[src/rtl/pulse_gen_pkg.sv]
// pulse_gen shared types: FSM state encoding and default counter width.
// Imported by the pulse generator top and its counter.
package pulse_gen_pkg;

  localparam int BIT_SZ_DEF = 16;

  typedef enum logic [1:0] {
    IDLE   = 2'd0,
    DELAY  = 2'd1,
    ACTIVE = 2'd2
  } state_t;

endpackage

[src/rtl/pulse_gen_16_if.sv]
// Trigger/programming and pulse-status bundle for pulse_gen_16.
// halt exists only when PULSE_GEN_REPEAT_EN is defined.
interface pulse_gen_16_if #(
  parameter int BIT_SZ = 16
);

  logic              tick;
  logic              trigger;
  logic [BIT_SZ-1:0] delay;
  logic [BIT_SZ-1:0] width;
`ifdef PULSE_GEN_REPEAT_EN
  logic              halt;
`endif
  logic              start;
  logic              stop;
  logic              pulse;
  logic              busy;

  modport master (
    output tick, trigger, delay, width,
`ifdef PULSE_GEN_REPEAT_EN
    output halt,
`endif
    input  start, stop, pulse, busy
  );

  modport slave (
    input  tick, trigger, delay, width,
`ifdef PULSE_GEN_REPEAT_EN
    input  halt,
`endif
    output start, stop, pulse, busy
  );

endinterface

[src/rtl/tick_down_counter.sv]
// Loadable down-counter gated by the time-base tick; holds at zero.
// Load wins over a tick in the same cycle.
module tick_down_counter
  import pulse_gen_pkg::*;
#(
  parameter int BIT_SZ = BIT_SZ_DEF
) (
  input  logic              sysclk,
  input  logic              sreset,
  input  logic              load,
  input  logic [BIT_SZ-1:0] load_val,
  input  logic              en,
  output logic              zero
);

  logic [BIT_SZ-1:0] r_count;

  always_ff @(posedge sysclk) begin
    if (sreset) begin
      r_count <= '0;
    end else if (load) begin
      r_count <= load_val;
    end else if (en && (r_count != '0)) begin
      r_count <= r_count - 1'b1;
    end
  end

  assign zero = (r_count == '0);

endmodule

[src/rtl/pulse_gen_16.sv]
// Single-shot pulse generator with registered start/stop strobes.
// PULSE_GEN_REPEAT_EN adds halt and free-running repeat mode.
module pulse_gen_16
  import pulse_gen_pkg::*;
#(
  parameter int BIT_SZ = BIT_SZ_DEF
) (
  input logic           sysclk,
  input logic           sreset,
  pulse_gen_16_if.slave bus
);

  state_t            r_state;
  state_t            w_next;
  logic [BIT_SZ-1:0] r_width;
  logic [BIT_SZ-1:0] r_delay;
  logic [BIT_SZ-1:0] w_load_val;
  logic              w_load;
  logic              w_zero;
  logic              w_halt_pend;
  logic              r_start;
  logic              r_stop;
  logic              r_pulse;
  logic              r_busy;

  tick_down_counter #(
    .BIT_SZ (BIT_SZ)
  ) u_cnt (
    .sysclk   (sysclk),
    .sreset   (sreset),
    .load     (w_load),
    .load_val (w_load_val),
    .en       (bus.tick),
    .zero     (w_zero)
  );

`ifdef PULSE_GEN_REPEAT_EN
  logic r_halt;

  always_ff @(posedge sysclk) begin
    if (sreset) begin
      r_halt <= 1'b0;
    end else if (w_next == IDLE) begin
      r_halt <= 1'b0;
    end else if (bus.halt && (r_state != IDLE)) begin
      r_halt <= 1'b1;
    end
  end

  // a halt seen in the final ACTIVE cycle still ends the run
  assign w_halt_pend = r_halt | bus.halt;
`else
  assign w_halt_pend = 1'b1;
`endif

  always_comb begin
    w_next     = r_state;
    w_load     = 1'b0;
    w_load_val = '0;
    unique case (r_state)
      IDLE: begin
        if (bus.trigger) begin
          w_next     = DELAY;
          w_load     = 1'b1;
          w_load_val = bus.delay;
        end
      end
      DELAY: begin
        if (w_zero) begin
          w_next     = ACTIVE;
          w_load     = 1'b1;
          w_load_val = r_width;
        end
      end
      ACTIVE: begin
        if (w_zero) begin
          if (w_halt_pend) begin
            w_next = IDLE;
          end else begin
            w_next     = DELAY;
            w_load     = 1'b1;
            w_load_val = r_delay;
          end
        end
      end
      default: w_next = IDLE;
    endcase
  end

  always_ff @(posedge sysclk) begin
    if (sreset) begin
      r_state <= IDLE;
      r_width <= '0;
      r_delay <= '0;
      r_start <= 1'b0;
      r_stop  <= 1'b0;
      r_pulse <= 1'b0;
      r_busy  <= 1'b0;
    end else begin
      r_state <= w_next;
      if ((r_state == IDLE) && bus.trigger) begin
        r_width <= bus.width;
        r_delay <= bus.delay;
      end
      // strobes are decoded from the transition, so they align with pulse
      r_start <= (w_next == ACTIVE) && (r_state != ACTIVE);
      r_stop  <= (r_state == ACTIVE) && (w_next != ACTIVE);
      r_pulse <= (w_next == ACTIVE);
      r_busy  <= (w_next != IDLE);
    end
  end

  assign bus.start = r_start;
  assign bus.stop  = r_stop;
  assign bus.pulse = r_pulse;
  assign bus.busy  = r_busy;

endmodule

[src/flat_wrapper.sv]
// flat-port wrapper written by rule: the top's interface ports become plain ports
module pulse_gen_16_flat import pulse_gen_pkg::*;
#(
  parameter int BIT_SZ = BIT_SZ_DEF
)
  (sysclk, sreset, bus_tick, bus_trigger, bus_delay, bus_width, bus_start, bus_stop, bus_pulse, bus_busy);
  pulse_gen_16_if #(.BIT_SZ(BIT_SZ)) bus_i ();
  input logic sysclk;
  input logic sreset;
  input wire logic [$bits(bus_i.tick)-1:0] bus_tick;
  input wire logic [$bits(bus_i.trigger)-1:0] bus_trigger;
  input wire logic [$bits(bus_i.delay)-1:0] bus_delay;
  input wire logic [$bits(bus_i.width)-1:0] bus_width;
  output wire logic [$bits(bus_i.start)-1:0] bus_start;
  output wire logic [$bits(bus_i.stop)-1:0] bus_stop;
  output wire logic [$bits(bus_i.pulse)-1:0] bus_pulse;
  output wire logic [$bits(bus_i.busy)-1:0] bus_busy;
  assign bus_i.tick = bus_tick;
  assign bus_i.trigger = bus_trigger;
  assign bus_i.delay = bus_delay;
  assign bus_i.width = bus_width;
  assign bus_start = bus_i.start;
  assign bus_stop = bus_i.stop;
  assign bus_pulse = bus_i.pulse;
  assign bus_busy = bus_i.busy;
  pulse_gen_16 #(.BIT_SZ(BIT_SZ)) u_core (.sysclk(sysclk), .sreset(sreset), .bus(bus_i));
endmodule
[config.mk]
export PLATFORM = ihp-sg13g2
export DESIGN_NAME = pulse_gen_16_flat
export DESIGN_NICKNAME = d
export VERILOG_FILES = /design/src/rtl/pulse_gen_pkg.sv /design/src/rtl/pulse_gen_16_if.sv /design/src/rtl/tick_down_counter.sv /design/src/rtl/pulse_gen_16.sv /design/src/flat_wrapper.sv
export SDC_FILE = /design/constraint.sdc
export NUM_CORES = 1
export LEC_CHECK = 0
export BUFFER_PORTS_ARGS = -buffer_cell sg13g2_buf_2
export CAP_MARGIN = 20
export CORE_UTILIZATION = 61
export DETAILED_ROUTE_END_ITERATION = 12
export GPL_ROUTABILITY_DRIVEN = 0
export PLACE_DENSITY = 0.87
export SLEW_MARGIN = 10
export SYNTH_ARGS = -nofsm -noshare
export SYNTH_HDL_FRONTEND = slang
export SYNTH_SLANG_ARGS = --single-unit
[constraint.sdc]
create_clock -name sysclk -period 3 [get_ports sysclk]
set_clock_uncertainty 0.1 [all_clocks]
set_input_delay 0.3 -clock sysclk [delete_from_list [all_inputs] [get_ports sysclk]]
set_output_delay 0.3 -clock sysclk [all_outputs]
set_load 0.02 [all_outputs]
==> flow_summary.ini, run 1 <==
[status]
status = finished clean

[die]
dieHeight_um = 116
taps = 0
dieArea_um2 = 13300
design.core.area_um2 = 6060
rows = 20
pin_count = 40
start_util_pct = 65.2
die_x_um = 116

[timing]
setup_slack_ns = 1.27
rsz0062_at_grt = false
fmax_mhz = 577
setup_violations = 0
worstMarginPinSlew_ns = 0.324
final.setup.tns_ns = 0
min_period_ns = 1.73
hold_viol = 0
drv_fanout = 0
layout_worst_path_cycle_share_pct = 57.8
max_slew_margin_pct = 87.1
maxSlewViolCount = 0

[cts]
clkLatencyLatePin_ns = 0.24
ctsResizeCount = 0
cts.sinks = 37
cts_setup_buffers = 0
clk_pin_slew_ns = 0.04
clock_path_buffers = 2
h-tree-depth = 3
cts_hold_buf = 0
cts_made_buffers = 9
root_buffer = buf_4
cts_tree = done

[setup_path]
ff2ff_path_depth = 6
reg2reg_to = u_core.u_cnt.r_count[8]
worstPathCellList = or3_1 > nor4_2 > a21o_1 > buf_1 > o21ai_1 > a221oi_1
end_kind = flop
r2r-start = u_core.u_cnt.r_count[8]
crit_slowest_cell = nor4_2
critPathRequiredTime_ns = 3.00
slowest_delay_ns = 0.33
critPathMaxFanout = 7
crit_arrival_ns = 1.73
startpoint_type = flop
path_class = reg -> reg
ff2ff_setup_slack_ns = 1.27

[yosys]
yosysTopAreaCellShare_pct = 45.9
yosysMostFrequentCell = nand2_1
yosysUniqueCellTypes = 29
synthesis.area_um2 = 3950
yosysWarnings = 1
synthCells = 257
ys_top_cells_by_area = dfrbpq_1 46%, nand2_1 7.5%, a221oi_1 6.6%, nor3_1 5.3%, a21oi_1 5.0%
synth_area_leader_cell = dfrbpq_1
synth-seq-cells = 37
synth_seq_area_share_pct = 45.9
synthFlopType = dfrbpq_1
syn_avg_cell_area_um2 = 15.4
synthTopCellsByCount = 41 x nand2_1, 37 x dfrbpq_1, 23 x nor3_1

[route]
drtIter0Drc = 183
metal3_length_mm = 3.33
route.vias.total = 2122
first_pass_iters = 4
wl_metal2_mm = 4.15
wl_mm = 7.88
dr_wl_metal4_um = 391
wl_per_cell_um = 22.8
drc = 0
routed_via_density = 6.13
ant_nets = 0

[pwr]
leakage_uw = 0.109
power_density_nw_per_um2 = 345
max-vdd-ir-drop_uv = 3440
power_uw = 1600

[global_route]
grtUsageTotal_pct = 8.41
grt_antenna_before_repair = 0
overflow = 0
grt_max_degree = 9
grt_pass1_vias = 2120
grt_pass1_wl_mm = 12.8

[finish]
area_delta_synth_final_pct = 17.7
antenna_cells = 0
drive_above_1_share_pct = 15.0
finish.utilization_pct = 76.8
fin_nets = 381

[worst_hold_path]
hold_path_depth = 2
hold_end = u_core.r_width[1]
min_path_type = in -> reg
holdCritStartpoint = sreset

[place]
portBuffers = 39
place_ws_ns = 1.32
place_hpwl_mm = 6.14

[flow_run]
cap_violations = 0
[layer usage]
layer   vias up  track usage, %  share of wire, %
Metal1     1123               -                 -
Metal2      918            23.1                53
Metal3       81            12.0                42
Metal4        0               0               5.0
Metal5        -               0                 0
[stage by stage]
step           hold slack (ns)  instance area, um^2  instances
2_1_floorplan            0.177                 4210        293
3_3_place_gp             0.187                 4510        334
3_5_place_dp             0.192                 4510        334
4_1_cts                 0.0996                 4650        346
5_1_grt                 0.0889                 4650        346
6_report                 0.100                 4650        346
[logic make-up (layout without fill, tap and decap cells)]
kind of cell           Yosys count  count (layout)  synth area share [%]
and+or+nand+nor                123             123                  28.5
DFF                             37              37                  45.9
other                            1              37                 0.184
AOI/OAI and AO/OA               66              66                  18.5
buffers and inverters           30              83                  6.98
[final cells by class]
class                      instances  area (um^2)
timing repair buffer              60          506
clock inverter                     3         16.3
sequential                        37         1810
tie                               37          269
fill                             272         1410
inverter                          11         59.9
clock buffer                       9          131
multi-input combinational        189         1860
[report_power, final]
group	internal, uW	total [uW]	switching [uW]
Combinational	194	511	317
Clock	113	231	119
Sequential	796	861	65.7
Total	1100	1600	501
[how the worst max path moves through the flow]
stage / cells after the start / start / to / slack (ns)
finish: 6 / u_core.u_cnt.r_count[8] / u_core.u_cnt.r_count[8] / 1.27
CTS: 6 / u_core.u_cnt.r_count[7] / u_core.u_cnt.r_count[8] / 1.29
global placement: 6 / u_core.u_cnt.r_count[0] / u_core.u_cnt.r_count[8] / 1.34
detailed placement: 6 / u_core.u_cnt.r_count[7] / u_core.u_cnt.r_count[8] / 1.32
floorplan: 8 / u_core.u_cnt.r_count[7] / u_core.u_cnt.r_count[10] / 1.59
global route: 6 / u_core.u_cnt.r_count[8] / u_core.u_cnt.r_count[8] / 1.14
[sequential cells by signal, indices dropped and copies added (netlist names)]
register              count
u_core.bus.busy           1
u_core.bus.pulse          1
u_core.bus.start          1
u_core.bus.stop           1
u_core.r_state            1
u_core.r_width           16
u_core.u_cnt.r_count     16
[cells in the final DEF (no fill, tap or decap), drive strengths merged]
cell / count
buf: 69
nand2: 41
dfrbpq: 37
tiehi: 37
nor3: 23
a21oi: 23
a221oi: 18
inv: 14
nor4: 14
o21ai: 13
and2: 12
nor2: 10
a22oi: 8
nand3: 6
nand4: 6
a21o: 4
or4: 3
or3: 3
nand3b: 2
or2: 1
and3: 1
and4: 1
[critical path: cells and delay by family, from the launching register on]
family,cells,cell delay [ns]
simple gates,2,0.56
compound gates,3,0.54
flops,1,0.21
buf+inv,1,0.19
No activity file was read; power rests on OpenSTA's default activity.
==> run 2: changes to the inputs <==
- CORE_UTILIZATION: 61 -> 57
- PLACE_DENSITY: 0.87 -> 0.82
- clock period: 3 -> 1.64 ns (I/O delays scaled with it)
==> run 2 against run 1 <==
Combinational power up 100%. Hold slack worse by 0.085 ns. Sequential share of layout area down 2.0 points. Final cell count up 5.8%. Sequential power up 82%. Register-to-register slack worse by 1.1 ns. Design area up 5.4%. Wire length up 5.5%. Via count up 5.8%. Highest routed layer is now Metal5.
==> flow_summary.ini, run 2 (synthesized netlist as in run 1, its figures left out) <==
[status]
status = finished clean

[timing]
final.setup.tns_ns = 0
maxSlewViolCount = 0
worstMarginPinSlew_ns = 0.320
whs_ns = 0.0151
drv_fanout = 0
max_slew_margin_pct = 87.2
layout_worst_path_cycle_share_pct = 92.6
setup_violations = 0
rsz0062_at_grt = false
min_period_ns = 1.52
hold_viol = 0
fmax_mhz = 658

[route]
first_pass_iters = 4
wl_mm = 8.31
drtIter0Drc = 181
route.vias.total = 2245
ant_nets = 0
wl_per_cell_um = 22.7
dr_wl_metal4_um = 552
drc = 0
wl_metal2_mm = 4.24
metal3_length_mm = 3.50
routed_via_density = 6.13

[setup_path]
worstPathCellList = or3_2 > nor4_2 > buf_2 > a21o_2 > buf_1 > nor3_1 > nor4_1
end_kind = flop
ff2ff_setup_slack_ns = 0.12
critPathMaxFanout = 8
startpoint_type = flop
critPathRequiredTime_ns = 1.62
r2r-start = u_core.u_cnt.r_count[10]
crit_arrival_ns = 1.50
crit_slowest_cell = or3_2
setup.worst_path.start = u_core.u_cnt.r_count[10]
slowest_delay_ns = 0.23
path_class = reg -> reg

[die]
start_util_pct = 60.3
taps = 0
design.core.area_um2 = 6550
pin_count = 40
dieHeight_um = 118
rows = 21
die_x_um = 118
dieArea_um2 = 14000

[pwr]
max-vdd-ir-drop_uv = 5120
leakage_uw = 0.126
power_uw = 3010
power_density_nw_per_um2 = 615

[global_route]
overflow = 0
grt_pass1_vias = 2250
grtUsageTotal_pct = 8.47
grt_pass1_wl_mm = 13.3
grt_max_degree = 9
grt_antenna_before_repair = 0

[finish]
finish.utilization_pct = 74.8
antenna_cells = 0
fin_nets = 401
drive_above_1_share_pct = 15.6
layout_common_cells = 42 x buf_2, 41 x nand2_1, 37 x dfrbpq_1, 37 x tiehi, 27 x buf_1
final_common_cell = buf_2
fin_area_um2 = 4900
reg.largest.list = u_core.r_width (16), u_core.u_cnt.r_count (16)
area_delta_synth_final_pct = 24.0

[cts]
h-tree-depth = 3
clk_pin_slew_ns = 0.04
clock_path_buffers = 2
root_buffer = buf_4
clkLatencyLatePin_ns = 0.22
cts_tree = done
cts.sinks = 37
cts_made_buffers = 9

[worst_hold_path]
min_path_type = in -> reg
holdCritStartpoint = bus_width[12]

[flow_run]
cap_violations = 0

[place]
portBuffers = 39
place_hpwl_mm = 6.37
post_dp_cell_area_um2 = 4580
run 2: cell count changes in the layout (fill, tap and decap cells not counted), sizes merged:
cell	delta
buf	+10
dlygate4sd3	+10
run 2: worst max-delay path: cells and delay by family, from the launching register on:
family | cells | cell delay, ns
compound gates | 1 | 0.16
buf+inv | 2 | 0.28
simple gates | 4 | 0.62
flops | 1 | 0.22
run 2: metrics by stage:
step	std cells	setup WS [ns]
2_1_floorplan	293	0.231
3_3_place_gp	343	0.162
3_5_place_dp	343	0.0687
4_1_cts	360	0.0474
5_1_grt	366	0.0110
6_report	366	0.121
run 2: power breakdown:
group | total, uW | switching (uW) | internal [uW]
Clock | 418 | 212 | 207
Combinational | 1030 | 609 | 419
Sequential | 1570 | 112 | 1460
run 2: worst paths after layout:
kind / depth (start not counted) / end
max reg2reg: 7 / u_core.u_cnt.r_count[5]
min: 3 / u_core.r_width[12]
min reg2reg: 2 / u_core.r_width[0]
max: 7 / u_core.u_cnt.r_count[5]
run 2: cell type report:
| type | instances | area, um^2 |
|---|---|---|
| flip-flops and latches | 37 | 1810 |
| fillers | 328 | 1650 |
| clock buffers | 9 | 131 |
| inverters | 11 | 59.9 |
| tie cells | 37 | 269 |
| multi-input cells | 189 | 1860 |
| repair buffers | 80 | 755 |
| clock inverters | 3 | 16.3 |
run 2: routing by layer:
metal	part of all wire [%]	up-vias	GRT usage, %
Metal1	-	1160	-
Metal2	51	993	22.5
Metal3	42	90	12.6
Metal4	6.6	2	0
Metal5	0.24	-	0
run 2: what timing repair did:
action                                  CTS  global route
endpoints found under the setup margin    0             8
resized for setup                         0             2
setup buffers                             0             1
endpoints found under the hold margin     5             5
hold buffers                              5             5
